==> src/rtl/exmem_skid_reg_if.sv <==
// EX/MEM stage handshake bundle. It carries the upstream valid/ready plus the
// execute-stage payload, and the downstream valid/ready plus the head payload.
//   slave  : the skid register's view (consumes in_*, produces out_* and in_ready)
//   master : the surrounding pipeline's view (the opposite directions)
// Parameters: DATA_W (ALU result / store width), DEST_W (destination index width).
interface exmem_skid_reg_if #(
    parameter int unsigned DATA_W = 32,
    parameter int unsigned DEST_W = 4
);
    // upstream side
    logic              in_valid;
    logic              in_ready;
    logic              WB_en_in;
    logic              MEM_R_EN_in;
    logic              MEM_W_EN_in;
    logic [DATA_W-1:0] ALU_result_in;
    logic [DATA_W-1:0] ST_val_in;
    logic [DEST_W-1:0] Dest_in;
    // downstream side
    logic              out_valid;
    logic              out_ready;
    logic              WB_en;
    logic              MEM_R_EN;
    logic              MEM_W_EN;
    logic [DATA_W-1:0] ALU_result;
    logic [DATA_W-1:0] ST_val;
    logic [DEST_W-1:0] Dest;

    modport slave (
        input  in_valid, WB_en_in, MEM_R_EN_in, MEM_W_EN_in,
        input  ALU_result_in, ST_val_in, Dest_in,
        output in_ready,
        output out_valid, WB_en, MEM_R_EN, MEM_W_EN, ALU_result, ST_val, Dest,
        input  out_ready
    );

    modport master (
        output in_valid, WB_en_in, MEM_R_EN_in, MEM_W_EN_in,
        output ALU_result_in, ST_val_in, Dest_in,
        input  in_ready,
        input  out_valid, WB_en, MEM_R_EN, MEM_W_EN, ALU_result, ST_val, Dest,
        output out_ready
    );
endinterface

==> src/rtl/exmem_skid_reg.sv <==
// EX/MEM pipeline register implemented as a valid/ready skid buffer
// (2 entries, or 1 entry when DEPTH_TWO=0) with synchronous flush and a
// legacy global freeze.
// Ports:
//   clk, rst    : clock, asynchronous active-high reset
//   flush       : kills all held entries and the current input at the edge
//   freeze      : global stall, blocks both accept and pop
//   bus (slave) : upstream in_* / in_ready, downstream out_* / out_ready
//   stall_cnt   : (only with EXMEM_STALL_CNT_EN) saturating count of cycles
//                 with a valid head that was not consumed
// Optional feature macro: EXMEM_STALL_CNT_EN.
module exmem_skid_reg #(
    parameter int unsigned DATA_W    = 32,
    parameter int unsigned DEST_W    = 4,
    parameter int unsigned DEPTH_TWO = 1
) (
    input  logic                 clk,
    input  logic                 rst,
    input  logic                 flush,
    input  logic                 freeze,
    exmem_skid_reg_if.slave      bus
`ifdef EXMEM_STALL_CNT_EN
    ,
    output logic [15:0]          stall_cnt
`endif
);
    localparam bit TWO_EN = (DEPTH_TWO != 0);

    typedef struct packed {
        logic              wb;
        logic              mr;
        logic              mw;
        logic [DATA_W-1:0] alu;
        logic [DATA_W-1:0] st;
        logic [DEST_W-1:0] dest;
    } entry_t;

    typedef enum logic [1:0] {
        EMPTY = 2'd0,
        ONE   = 2'd1,
        TWO   = 2'd2
    } state_t;

    state_t state_q, state_d;
    entry_t head_q, head_d;
    entry_t skid_q, skid_d;
    entry_t in_ent_c;
    logic   out_valid_c;
    logic   in_fire_c;
    logic   out_fire_c;

    assign in_ent_c = {bus.WB_en_in, bus.MEM_R_EN_in, bus.MEM_W_EN_in,
                       bus.ALU_result_in, bus.ST_val_in, bus.Dest_in};

    // Single-entry mode may accept while full only if the head pops in the same cycle.
    assign bus.in_ready = ~freeze & ~flush &
                          (TWO_EN ? (state_q != TWO)
                                  : ((state_q == EMPTY) | bus.out_ready));

    assign out_valid_c = (state_q != EMPTY);
    assign in_fire_c   = bus.in_valid & bus.in_ready;
    assign out_fire_c  = out_valid_c & bus.out_ready & ~freeze;

    // Head payload; control bits are gated so a bubble never writes.
    assign bus.out_valid  = out_valid_c;
    assign bus.WB_en      = head_q.wb & out_valid_c;
    assign bus.MEM_R_EN   = head_q.mr & out_valid_c;
    assign bus.MEM_W_EN   = head_q.mw & out_valid_c;
    assign bus.ALU_result = head_q.alu;
    assign bus.ST_val     = head_q.st;
    assign bus.Dest       = head_q.dest;

    // State and storage registers.
    always_ff @(posedge clk or posedge rst) begin
        if (rst) begin
            state_q <= EMPTY;
            head_q  <= '0;
            skid_q  <= '0;
        end else begin
            state_q <= state_d;
            head_q  <= head_d;
            skid_q  <= skid_d;
        end
    end

    // Next-state: flush beats freeze; data registers may keep stale values on flush.
    always_comb begin
        state_d = state_q;
        head_d  = head_q;
        skid_d  = skid_q;
        if (flush) begin
            state_d = EMPTY;
        end else if (!freeze) begin
            case (state_q)
                EMPTY: begin
                    if (in_fire_c) begin
                        head_d  = in_ent_c;
                        state_d = ONE;
                    end
                end
                ONE: begin
                    if (in_fire_c && out_fire_c) begin
                        head_d = in_ent_c;
                    end else if (in_fire_c && TWO_EN) begin
                        skid_d  = in_ent_c;
                        state_d = TWO;
                    end else if (out_fire_c) begin
                        state_d = EMPTY;
                    end
                end
                TWO: begin
                    if (out_fire_c) begin
                        head_d  = skid_q;
                        state_d = ONE;
                    end
                end
                default: state_d = EMPTY;
            endcase
        end
    end

`ifdef EXMEM_STALL_CNT_EN
    logic [15:0] stall_cnt_q, stall_cnt_d;

    // Counts every cycle a valid head is not consumed, including freeze cycles.
    always_comb begin
        stall_cnt_d = stall_cnt_q;
        if (flush) begin
            stall_cnt_d = '0;
        end else if (out_valid_c && !out_fire_c && (stall_cnt_q != 16'hFFFF)) begin
            stall_cnt_d = stall_cnt_q + 16'd1;
        end
    end

    always_ff @(posedge clk or posedge rst) begin
        if (rst) begin
            stall_cnt_q <= '0;
        end else begin
            stall_cnt_q <= stall_cnt_d;
        end
    end

    assign stall_cnt = stall_cnt_q;
`endif

endmodule

==> src/flat_wrapper.sv <==
// flat-port wrapper written by rule: the top's interface ports become plain ports
module exmem_skid_reg_flat 
#(
    parameter int unsigned DATA_W    = 32,
    parameter int unsigned DEST_W    = 4,
    parameter int unsigned DEPTH_TWO = 1
)
  (clk, rst, flush, freeze, bus_in_valid, bus_WB_en_in, bus_MEM_R_EN_in, bus_MEM_W_EN_in, bus_ALU_result_in, bus_ST_val_in, bus_Dest_in, bus_in_ready, bus_out_valid, bus_WB_en, bus_MEM_R_EN, bus_MEM_W_EN, bus_ALU_result, bus_ST_val, bus_Dest, bus_out_ready);
  exmem_skid_reg_if #(.DATA_W(DATA_W), .DEST_W(DEST_W)) bus_i ();
  input  logic clk;
  input  logic rst;
  input  logic flush;
  input  logic freeze;
  input wire logic [$bits(bus_i.in_valid)-1:0] bus_in_valid;
  input wire logic [$bits(bus_i.WB_en_in)-1:0] bus_WB_en_in;
  input wire logic [$bits(bus_i.MEM_R_EN_in)-1:0] bus_MEM_R_EN_in;
  input wire logic [$bits(bus_i.MEM_W_EN_in)-1:0] bus_MEM_W_EN_in;
  input wire logic [$bits(bus_i.ALU_result_in)-1:0] bus_ALU_result_in;
  input wire logic [$bits(bus_i.ST_val_in)-1:0] bus_ST_val_in;
  input wire logic [$bits(bus_i.Dest_in)-1:0] bus_Dest_in;
  output wire logic [$bits(bus_i.in_ready)-1:0] bus_in_ready;
  output wire logic [$bits(bus_i.out_valid)-1:0] bus_out_valid;
  output wire logic [$bits(bus_i.WB_en)-1:0] bus_WB_en;
  output wire logic [$bits(bus_i.MEM_R_EN)-1:0] bus_MEM_R_EN;
  output wire logic [$bits(bus_i.MEM_W_EN)-1:0] bus_MEM_W_EN;
  output wire logic [$bits(bus_i.ALU_result)-1:0] bus_ALU_result;
  output wire logic [$bits(bus_i.ST_val)-1:0] bus_ST_val;
  output wire logic [$bits(bus_i.Dest)-1:0] bus_Dest;
  input wire logic [$bits(bus_i.out_ready)-1:0] bus_out_ready;
  assign bus_i.in_valid = bus_in_valid;
  assign bus_i.WB_en_in = bus_WB_en_in;
  assign bus_i.MEM_R_EN_in = bus_MEM_R_EN_in;
  assign bus_i.MEM_W_EN_in = bus_MEM_W_EN_in;
  assign bus_i.ALU_result_in = bus_ALU_result_in;
  assign bus_i.ST_val_in = bus_ST_val_in;
  assign bus_i.Dest_in = bus_Dest_in;
  assign bus_in_ready = bus_i.in_ready;
  assign bus_out_valid = bus_i.out_valid;
  assign bus_WB_en = bus_i.WB_en;
  assign bus_MEM_R_EN = bus_i.MEM_R_EN;
  assign bus_MEM_W_EN = bus_i.MEM_W_EN;
  assign bus_ALU_result = bus_i.ALU_result;
  assign bus_ST_val = bus_i.ST_val;
  assign bus_Dest = bus_i.Dest;
  assign bus_i.out_ready = bus_out_ready;
  exmem_skid_reg #(.DATA_W(DATA_W), .DEST_W(DEST_W), .DEPTH_TWO(DEPTH_TWO)) u_core (.clk(clk), .rst(rst), .flush(flush), .freeze(freeze), .bus(bus_i));
endmodule
==> config.mk <==
export PLATFORM = asap7
export DESIGN_NAME = exmem_skid_reg_flat
export DESIGN_NICKNAME = d
export VERILOG_FILES = /design/src/rtl/exmem_skid_reg_if.sv /design/src/rtl/exmem_skid_reg.sv /design/src/flat_wrapper.sv
export SDC_FILE = /design/constraint.sdc
export NUM_CORES = 1
export LEC_CHECK = 0
export ABC_AREA = 1
export BUFFER_PORTS_ARGS = -buffer_cell BUFx2_ASAP7_75t_R
export CORE_MARGIN = 1.5
export CORE_UTILIZATION = 52
export CORNER = WC
export DETAILED_ROUTE_END_ITERATION = 7
export GPL_TIMING_DRIVEN = 0
export PLACE_DENSITY_LB_ADDON = 0.1
export SLEW_MARGIN = 20
export SYNTH_ARGS = -nofsm -noshare
export SYNTH_HDL_FRONTEND = slang
export SYNTH_SLANG_ARGS = --single-unit
==> constraint.sdc <==
# times in ps, capacitances in fF
create_clock -name clk -period 700 [get_ports clk]
set_input_delay 35 -clock clk [delete_from_list [all_inputs] [get_ports clk]]
set_output_delay 35 -clock clk [all_outputs]
set_load 5 [all_outputs]
==> run summary, run 1 <==
Run status - finished clean
Gpl congestion - 0.542
Total power draw - 0.000846 W
Reg-to-Reg Start - u_core.state_q[1]
Number of cell rows - 55
Die Footprint - 328 um2
Most common library cell in the layout ignoring fill and taps - BUFx2_ASAP7_75t_R
DP HPWL - 1680 um
Worst min-delay path startpoint - bus_in_valid
FF+latch count, synth - 144
Clock Pin Slew Worst Setup and Hold Paths - 24 ps
Peak clock frequency supported by timing - 1.99 GHz
Worst endpoint required time - 789 ps
Mean Syn Cell Area - 0.126 um2
TritonCTS buffer count - 17
Area after DPL - 140 um2
Slew headroom - 55.5%
Maximum buffer depth of the clock tree - 2
MaxCap Viol Count - 0
Length of the first detailed-routing pass in iterations - 4
Accumulated negative setup slack - 0 ps
Routed wire length - 2510 um
Number of gates given a new drive strength after cts - 0
Height of the die - 18.1 um
Unrepaired setup endpoints after global routing - false
Worst Reg2Reg Path Length in Cells - 8
Number of hold violations in the final report - 0
Pin count of the biggest net entering global routing - 46
Post-CTS setup-driven buffer insertion count - 0
Clock skew - 9.61 ps
Count of unique library cells instantiated by Yosys - 18
Pre-CTS setup slack - 208 ps
Clock period minus final worst setup slack - 503 ps
Root buf cell - BUFx4_ASAP7_75t_R
Synth-to-layout area growth - 35.9%
Largest incremental delay on the critical path - 122 ps
Cell area after layout - 161 um2
Final Net Count - 1,555
Worst path most repeated cell - BUFx6f_ASAP7_75t_R
Maximum fanout encountered on the critical timing path - 10
Worst supply voltage drop on vdd - 2.07 mV
Antenna Diode Count - 0
Commonest non-fill, non-tap cells in the layout - BUFx2_ASAP7_75t_R, INVx1_ASAP7_75t_R, NAND2x1_ASAP7_75t_R
Global-route wire length before repair - 4140 um
Number of cells produced by synthesis - 943
Classification of the worst setup path - flip-flop to flip-flop
Smallest setup slack after layout - 197 ps
Port Buffers - 148
Worst-Margin Slew - 143 ps
Initial core utilization - 53.1%
Worst-path cell chain - INVx2 -> NAND2x2 -> NAND3x1 -> OR3x1 -> BUFx3 -> BUFx6f -> BUFx6f -> OAI21x1
Final max-slew violation count - 0
Ports - 150
Worst Setup End Kind - flip-flop
Average wire per standard cell - 1.57 um
Netlist Area Pre-Place - 119 um2
Worst hold-check path type - primary input to flip-flop
Leakage component of the power - 1650 nW
Drt initial violations - 134
Via count of the first global-routing pass - 8,801
Standard cell with the maximum stage delay on the critical path - DFFASRHQNx1_ASAP7_75t_R
Cell area power density - 5250 nW/um2
Data arrival time of the critical path - 592 ps
Share of layout cells above drive strength 1 - 35.4%
Die span in x - 18.1 um
DRC - 0
Hold Crit Depth - 5
Number of buffers added to fix hold violations after cts - 221
Yosys warns - 1
Final ANT Viol Nets - 0
All-Layer GR Usage - 9.62%
CP top delay family - buffers and inverters
Fillcell total - 1,188
CP bufs+invs - 4
Clock net sink count - 144
Final setup violation count - 0
DR vias - 9,146
Final period utilization - 71.8%
Congestion Overflow GR - 0
Endpoint of the worst register-to-register path - u_core.skid_q[58]
Register-to-register path setup slack - 197 ps
Core region area - 224 um2
Sort of element at the start of the critical path - flip-flop
Worst-skew pair later-pin latency - 125 ps
Final core utilization - 72.1%
Clock tree from TritonCTS - built
Sequential cell area fraction in the yosys report - 46.0%
Terminating pin of the worst hold path - u_core.state_q[1]
Htree depth - 4
Vias/cell - 5.71
-- synthesized netlist by cell type --
cell / count / area, um2
NAND2x1_ASAP7_75t_R: 151 / 13.2
NAND2x2_ASAP7_75t_R: 1 / 0.146
DFFASRHQNx1_ASAP7_75t_R: 144 / 54.6
BUFx6f_ASAP7_75t_R: 8 / 1.17
NAND3x1_ASAP7_75t_R: 4 / 0.642
TIEHIx1_ASAP7_75t_R: 1 / 0.0437
OR3x1_ASAP7_75t_R: 2 / 0.175
BUFx2_ASAP7_75t_R: 90 / 6.56
AND2x2_ASAP7_75t_R: 4 / 0.350
INVx1_ASAP7_75t_R: 220 / 9.62
INVx2_ASAP7_75t_R: 1 / 0.0583
NOR2x1_ASAP7_75t_R: 77 / 6.74
BUFx3_ASAP7_75t_R: 16 / 1.40
AO221x1_ASAP7_75t_R: 1 / 0.146
OAI21x1_ASAP7_75t_R: 145 / 16.9
AOI21x1_ASAP7_75t_R: 4 / 0.467
BUFx4f_ASAP7_75t_R: 2 / 0.233
AO21x1_ASAP7_75t_R: 72 / 6.30
-- worst min-delay path, cell delays in order --
cell and delay [ps]:
BUFx2_ASAP7_75t_R 35, NAND3x1_ASAP7_75t_R 31, AOI21x1_ASAP7_75t_R 21, OAI21x1_ASAP7_75t_R 20, NAND2x1_ASAP7_75t_R 11
-- cell type report --
class | instances | area [um2] | share of cell area, %
sequential | 144 | 54.6 | 33.8
clock inverter | 11 | 0.991 | 0.614
inverter | 221 | 9.75 | 6.05
tap | 110 | 3.21 | 1.99
timing repair buffer | 373 | 28.2 | 17.5
clock buffer | 21 | 3.89 | 2.41
multi-input combinational | 461 | 45.1 | 27.9
buffer | 116 | 9.36 | 5.80
tie | 144 | 6.30 | 3.90
-- registers in the layout, indices dropped and copies added, names as in the netlist --
name	cells
u_core.head_q	3
u_core.bus.ALU_result	32
u_core.bus.ST_val	32
u_core.skid_q	71
u_core.state_q	2
u_core.bus.Dest	4
-- worst max-delay path by stage --
stage | start | to | slack [ps] | depth (start not counted)
floorplan | u_core.state_q[1] | u_core.bus.ALU_result[10] | 242 | 7
global route | u_core.state_q[1] | u_core.skid_q[53] | 177 | 8
detailed placement | u_core.state_q[1] | u_core.skid_q[55] | 208 | 8
finish | u_core.state_q[1] | u_core.skid_q[58] | 197 | 8
CTS | u_core.state_q[1] | u_core.skid_q[12] | 202 | 8
global placement | rst | u_core.bus.ALU_result[0] | 189 | 2
-- layer usage --
metal | up-vias | track usage (%) | routed length, um | part of all wire, %
M1 | 3658 | - | - | -
M2 | 4910 | 21.8 | 939 | 37
M3 | 479 | 19.9 | 1260 | 50
M4 | 99 | 2.74 | 221 | 8.8
M5 | 0 | 2.54 | 92 | 3.7
M6 | 0 | 0 | 0 | 0
M7 | - | 0 | 0 | 0
-- through the flow --
stage	std cells	hold WS, ps
finish	1601	6.94
global route	1601	3.08
CTS	1600	3.69
detailed placement	1347	60.6
global placement	1344	71.7
floorplan	1086	43.5
-- logic make-up after synthesis --
kind of cell	after synthesis	synth area share [%]
and+or+nand+nor	239	17.9
buffers and inverters	337	16.0
other	1	0.0368
DFF	144	46.0
AOI/OAI and AO/OA	222	20.1
-- report_power, final --
| group | total, W | internal [W] | switching (W) |
|---|---|---|---|
| Combinational | 0.000384 | 0.000153 | 0.000230 |
| Sequential | 0.000288 | 0.000268 | 0.0000197 |
| Clock | 0.000174 | 0.0000958 | 0.0000784 |
No activity file was read; power rests on OpenSTA's default activity.
==> inputs of run 2 (changes only) <==
Clock period 700 ps to 460 ps, I/O delays scaled along.
==> run 2 against run 1 <==
First-iteration DRC count rose by 2.2%. Non-clock buffer count up 34. Clock skew is 0.32 ps higher. Register-to-register slack worse by 190 ps. Via count is 1.5% higher. Setup slack worse by 190 ps. Largest power group unchanged.
==> run summary, run 2 (synthesized netlist as in run 1, its figures left out) <==
Run status - finished clean
Initial core utilization - 53.1%
Seq pwr share - 33.6%
Maximum fanout encountered on the critical timing path - 10
Worst-Margin Slew - 143 ps
Worst hold-check path type - primary input to flip-flop
Worst-skew pair later-pin latency - 126 ps
Port Buffers - 148
Routed wire length - 2580 um
Share of layout cells above drive strength 1 - 37.1%
Area after DPL - 140 um2
Via count of the first global-routing pass - 8,942
Global-route wire length before repair - 4200 um
Cell area power density - 7850 nW/um2
Clock tree from TritonCTS - built
Clock Pin Slew Worst Setup and Hold Paths - 24 ps
Internal Power - 0.000796 W
DRC - 0
Power dissipated by switching net loads - 0.000504 W
Worst Setup End Kind - flip-flop
Height of the die - 18.1 um
Largest incremental delay on the critical path - 116 ps
Most utilized layer in the global route result - M2
Ports - 150
Peak clock frequency supported by timing - 2.22 GHz
DP HPWL - 1680 um
Clock skew - 9.93 ps
Sort of element at the start of the critical path - flip-flop
M2 usage - 22.2%
Cell area after layout - 166 um2
CP top delay family - buffers and inverters
Vias/cell - 5.68
Drt initial violations - 137
Total instance count after detailed placement - 1,347
Classification of the worst setup path - flip-flop to flip-flop
Worst path most repeated cell - BUFx12f_ASAP7_75t_R
Root buf cell - BUFx4_ASAP7_75t_R
Register with the most flip-flops - u_core.skid_q
Htree depth - 4
Die Footprint - 328 um2
Gpl congestion - 0.542
Clock net sink count - 144
Length of the first detailed-routing pass in iterations - 3
Number of hold violations in the final report - 0
TritonCTS buffer count - 17
Standard cell with the maximum stage delay on the critical path - DFFASRHQNx1_ASAP7_75t_R
All-Layer GR Usage - 9.77%
Maximum buffer depth of the clock tree - 2
Total power draw - 0.00130 W
Slew headroom - 55.2%
Number of flip-flops in the largest register - 71
CP bufs+invs - 4
Unrepaired setup endpoints after global routing - true
Commonest non-fill, non-tap cells in the layout - BUFx2_ASAP7_75t_R, INVx1_ASAP7_75t_R, NAND2x1_ASAP7_75t_R
Synth-to-layout area growth - 39.6%
Leakage component of the power - 1750 nW
M4 usage - 2.71%
Number of cell rows - 55
Final core utilization - 74.1%
DR vias - 9,279
Worst endpoint required time - 549 ps
Core region area - 224 um2
Proportion of power drawn by combinational gates - 46.0%
MaxCap Viol Count - 0
Most common library cell in the layout ignoring fill and taps - BUFx2_ASAP7_75t_R
Final period utilization - 97.7%
Data arrival time of the critical path - 538 ps
Final setup violation count - 0
Switching portion of total power - 38.7%
Final Net Count - 1,589
M3 track utilization from global routing - 20.3%
Clock period minus final worst setup slack - 450 ps
Worst-path cell chain - BUFx3 -> NAND2x2 -> NAND3x2 -> OR3x1 -> BUFx6f -> BUFx12f -> BUFx12f -> OAI21x1
Congestion Overflow GR - 0
Pin count of the biggest net entering global routing - 46
Average wire per standard cell - 1.58 um
Final ANT Viol Nets - 0
Power share of the clock group - 20.4%
Final cell count without fillers - 1,635
Final max-slew violation count - 0
Die span in x - 18.1 um
Antenna Diode Count - 0
Worst supply voltage drop on vdd - 2.72 mV
[run 2: path summary, 6_finish.rpt]
kind,from,to,slack [ps],cells past startpoint
min in group asynchronous,rst,u_core.bus.ALU_result[30],19,6
min,bus_ALU_result_in[13],u_core.skid_q[49],2,6
max in group asynchronous,rst,u_core.bus.ST_val[20],331,7
max reg2reg,u_core.state_q[0],u_core.skid_q[53],10,8
max,u_core.state_q[0],u_core.skid_q[53],10,8
min reg2reg,u_core.bus.ALU_result[31],u_core.bus.ALU_result[31],104,3
[run 2: area by class of cell]
class | instances | area (um2)
Tap cell | 110 | 3.21
Tie cell | 144 | 6.30
Multi-Input combinational cell | 461 | 45.4
Buffer | 116 | 10.9
Clock buffer | 21 | 3.89
Fill cell | 1171 | 57.9
Inverter | 221 | 9.77
Sequential cell | 144 | 54.6
Timing Repair Buffer | 407 | 30.7
Clock inverter | 11 | 0.991
[run 2: power by group through the flow]
stage | clock, W | combinational [W] | sequential [W]
after detailed placement | 0 | 0.000559 | 0.000444
after CTS | 0.000268 | 0.000595 | 0.000438
after global routing | 0.000279 | 0.000631 | 0.000442
after floorplan | 0 | 0.000458 | 0.000442
final | 0.000265 | 0.000599 | 0.000438
after global placement | 0 | 0.000552 | 0.000444
[run 2: per-stage QoR]
step                setup slack [ps]  TNS (ps)  hold WS [ps]
floorplan                       2.46         0          31.5
global route                   -4.15     -28.7       -0.0241
CTS                             3.57         0         0.245
detailed placement             -32.2     -2878          48.6
global placement               -38.8     -7734          59.7
finish                          10.4         0          1.87
[run 2: timing repair]
action | 4_1_cts | 5_1_grt
hold endpoints to repair | 245 | 13
hold buffers | 240 | 12
setup endpoints to repair | 143 | 137
gates cloned | 0 | 0
setup buffers | 4 | 0
gates resized for setup | 6 | 31
pin swaps | 1 | 2
[run 2: routing by layer]
layer / up-vias / wire (um) / share of wire, %
M7: - / 0 / 0
M6: 0 / 0 / 0
M5: 2 / 91 / 3.5
M4: 101 / 226 / 8.7
M3: 472 / 1310 / 51
M2: 4979 / 957 / 37
M1: 3725 / - / -
[run 2: worst register-to-register path, stage by stage, from the launching register on]
cell and delay (ps):
DFFASRHQNx1_ASAP7_75t_R 116, BUFx3_ASAP7_75t_R 46, NAND2x2_ASAP7_75t_R 35, NAND3x2_ASAP7_75t_R 29, OR3x1_ASAP7_75t_R 52, BUFx6f_ASAP7_75t_R 36, BUFx12f_ASAP7_75t_R 39, BUFx12f_ASAP7_75t_R 38
OAI21x1_ASAP7_75t_R 22
==> inputs of run 3 (changes only) <==
Settings changed: CORE_UTILIZATION 52 to 53, CTS_BUF_LIST set to BUFx2_ASAP7_75t_R, GPL_TIMING_DRIVEN 0 to not set.
==> run 3 against run 2 <==
Clock power fell by 42%. Routed wire length shrank 9.9%. Sequential power fell by 0.9%. Critical path type unchanged.
==> run summary, run 3 (synthesized netlist as in run 1, its figures left out) <==
Maximum fanout encountered on the critical timing path - 50
Final cell count without fillers - 1,606
Height of the die - 18.0 um
Pre-CTS setup slack - 28.5 ps
DR vias - 9,070
Run status - finished clean
Initial core utilization - 54.6%
Length of the first detailed-routing pass in iterations - 4
Accumulated negative setup slack - 0 ps
Sequential standard cell area - 54.6 um2
Maximum buffer depth of the clock tree - 2
Final ANT Viol Nets - 0
Final Net Count - 1,563
Routed wire length - 2330 um
Antenna Diode Count - 0
Number of hold violations in the final report - 0
Largest incremental delay on the critical path - 114 ps
Peak clock frequency supported by timing - 2.21 GHz
Number of flip-flops in the largest register - 71
Port Buffers - 149
Most common library cell in the layout ignoring fill and taps - BUFx2_ASAP7_75t_R
DRC - 0
Classification of the worst setup path - flip-flop to flip-flop
Pin count of the biggest net entering global routing - 61
Commonest non-fill, non-tap cells in the layout - BUFx2_ASAP7_75t_R, INVx1_ASAP7_75t_R, NAND2x1_ASAP7_75t_R
Final core utilization - 73.1%
DP HPWL - 1490 um
Die Footprint - 323 um2
Clock net sink count - 144
Register-to-register path setup slack - 7 ps
Register with the most flip-flops - u_core.skid_q
Area occupied by multi-input gates - 45.1 um2
Smallest setup slack after layout - 6.94 ps
Worst-path cell chain - BUFx2 -> AND2x2 -> NOR2x1 -> OR3x1 -> BUFx8 -> NAND2x1 -> OAI21x1
CP bufs+invs - 2
MaxCap Viol Count - 0
Average wire per standard cell - 1.45 um
Final period utilization - 98.5%
Worst supply voltage drop on vdd - 2.86 mV
Worst-skew pair later-pin latency - 127 ps
Leakage component of the power - 1570 nW
All-Layer GR Usage - 8.49%
Final max-slew violation count - 0
Worst hold-check path type - primary input to flip-flop
Synth-to-layout area growth - 33.7%
Number of cell rows - 54
CP top delay family - simple AND/OR/NAND/NOR gates
Sort of element at the start of the critical path - flip-flop
TritonCTS buffer count - 17
Final-layout worst hold slack - 9.41 ps
Share of layout cells above drive strength 1 - 35.8%
Total instance count after detailed placement - 1,252
Drt initial violations - 141
Clock tree from TritonCTS - built
Root buf cell - BUFx2_ASAP7_75t_R
Htree depth - 4
Data arrival time of the critical path - 544 ps
Standard cell with the maximum stage delay on the critical path - DFFASRHQNx1_ASAP7_75t_R
Clock Pin Slew Worst Setup and Hold Paths - 67 ps
Worst endpoint required time - 551 ps
Congestion Overflow GR - 0
Vias/cell - 5.65
Ports - 150
Worst Setup End Kind - flip-flop
Final setup violation count - 0
Clock period minus final worst setup slack - 453 ps
Fillcell total - 1,123
Worst-Margin Slew - 187 ps
Unrepaired setup endpoints after global routing - true
Core region area - 217 um2
Global-route wire length before repair - 3720 um
Slew headroom - 41.7%
Clock skew - 13.1 ps
Die span in x - 18.0 um
Cell area power density - 7180 nW/um2
Via count of the first global-routing pass - 8,364
Gpl congestion - 0.536
run 3: changes by cell type in the layout (fill, tap and decap cells not counted), sizes merged:
| cell | previous run | this run |
|---|---|---|
| INV | 232 | 234 |
| BUF | 544 | 515 |
run 3: area by class of cell:
type | count | share of cell area, %
clock buffer | 18 | 0.826
clock inverter | 13 | 0.707
inverter | 221 | 6.14
multi-input combinational | 461 | 28.4
sequential | 144 | 34.4
tap | 108 | 1.98
tie | 144 | 3.97
timing repair buffer | 497 | 23.6
run 3: final timing paths:
check / cells past startpoint / to / start
max in group asynchronous: 6 / u_core.skid_q[41] / rst
max: 7 / u_core.skid_q[65] / u_core.state_q[0]
min: 7 / u_core.skid_q[2] / bus_Dest_in[2]
min in group asynchronous: 6 / u_core.bus.ALU_result[23] / rst
min reg2reg: 3 / u_core.bus.ALU_result[0] / u_core.bus.ALU_result[0]
max reg2reg: 7 / u_core.skid_q[65] / u_core.state_q[0]
run 3: worst reg2reg max path, stage delays in order (launching register included):
cell and delay, ps:
DFFASRHQNx1_ASAP7_75t_R 114, BUFx2_ASAP7_75t_R 48, AND2x2_ASAP7_75t_R 37, NOR2x1_ASAP7_75t_R 33, OR3x1_ASAP7_75t_R 44, BUFx8_ASAP7_75t_R 75, NAND2x1_ASAP7_75t_R 50, OAI21x1_ASAP7_75t_R 17
run 3: power breakdown:
part           leakage, nW  internal [W]  total, W  switching (W)
logic                 1210      0.000208  0.000553       0.000344
registers              318      0.000405  0.000434      0.0000293
clock network         35.0     0.0000430  0.000153       0.000110
total                 1570      0.000655   0.00114       0.000483
run 3: stage by stage:
stage	power, W	cell area (um2)
floorplan	0.000900	125
global placement	0.000945	133
detailed placement	0.000949	133
CTS	0.00113	154
global route	0.00119	159
finish	0.00114	159
run 3: timing repair:
| action | 4_1_cts | 5_1_grt |
|---|---|---|
| hold buffers | 258 | 53 |
| gates cloned | 0 | 0 |
| hold endpoints to repair | 193 | 50 |
| setup buffers | 2 | 10 |
| endpoints found under the setup margin | 4 | 57 |
run 3: metal layers:
| metal | up-vias | track usage, % | wire length, um | part of all wire, % |
|---|---|---|---|---|
| M6 | 0 | 0 | 0 | 0 |
| M2 | 4859 | 19.7 | 881 | 38 |
| M4 | 97 | 2.44 | 199 | 8.5 |
| M5 | 0 | 2.73 | 89 | 3.8 |
| M7 | - | 0 | 0 | 0 |
| M1 | 3673 | - | - | - |
| M3 | 441 | 16.8 | 1160 | 50 |
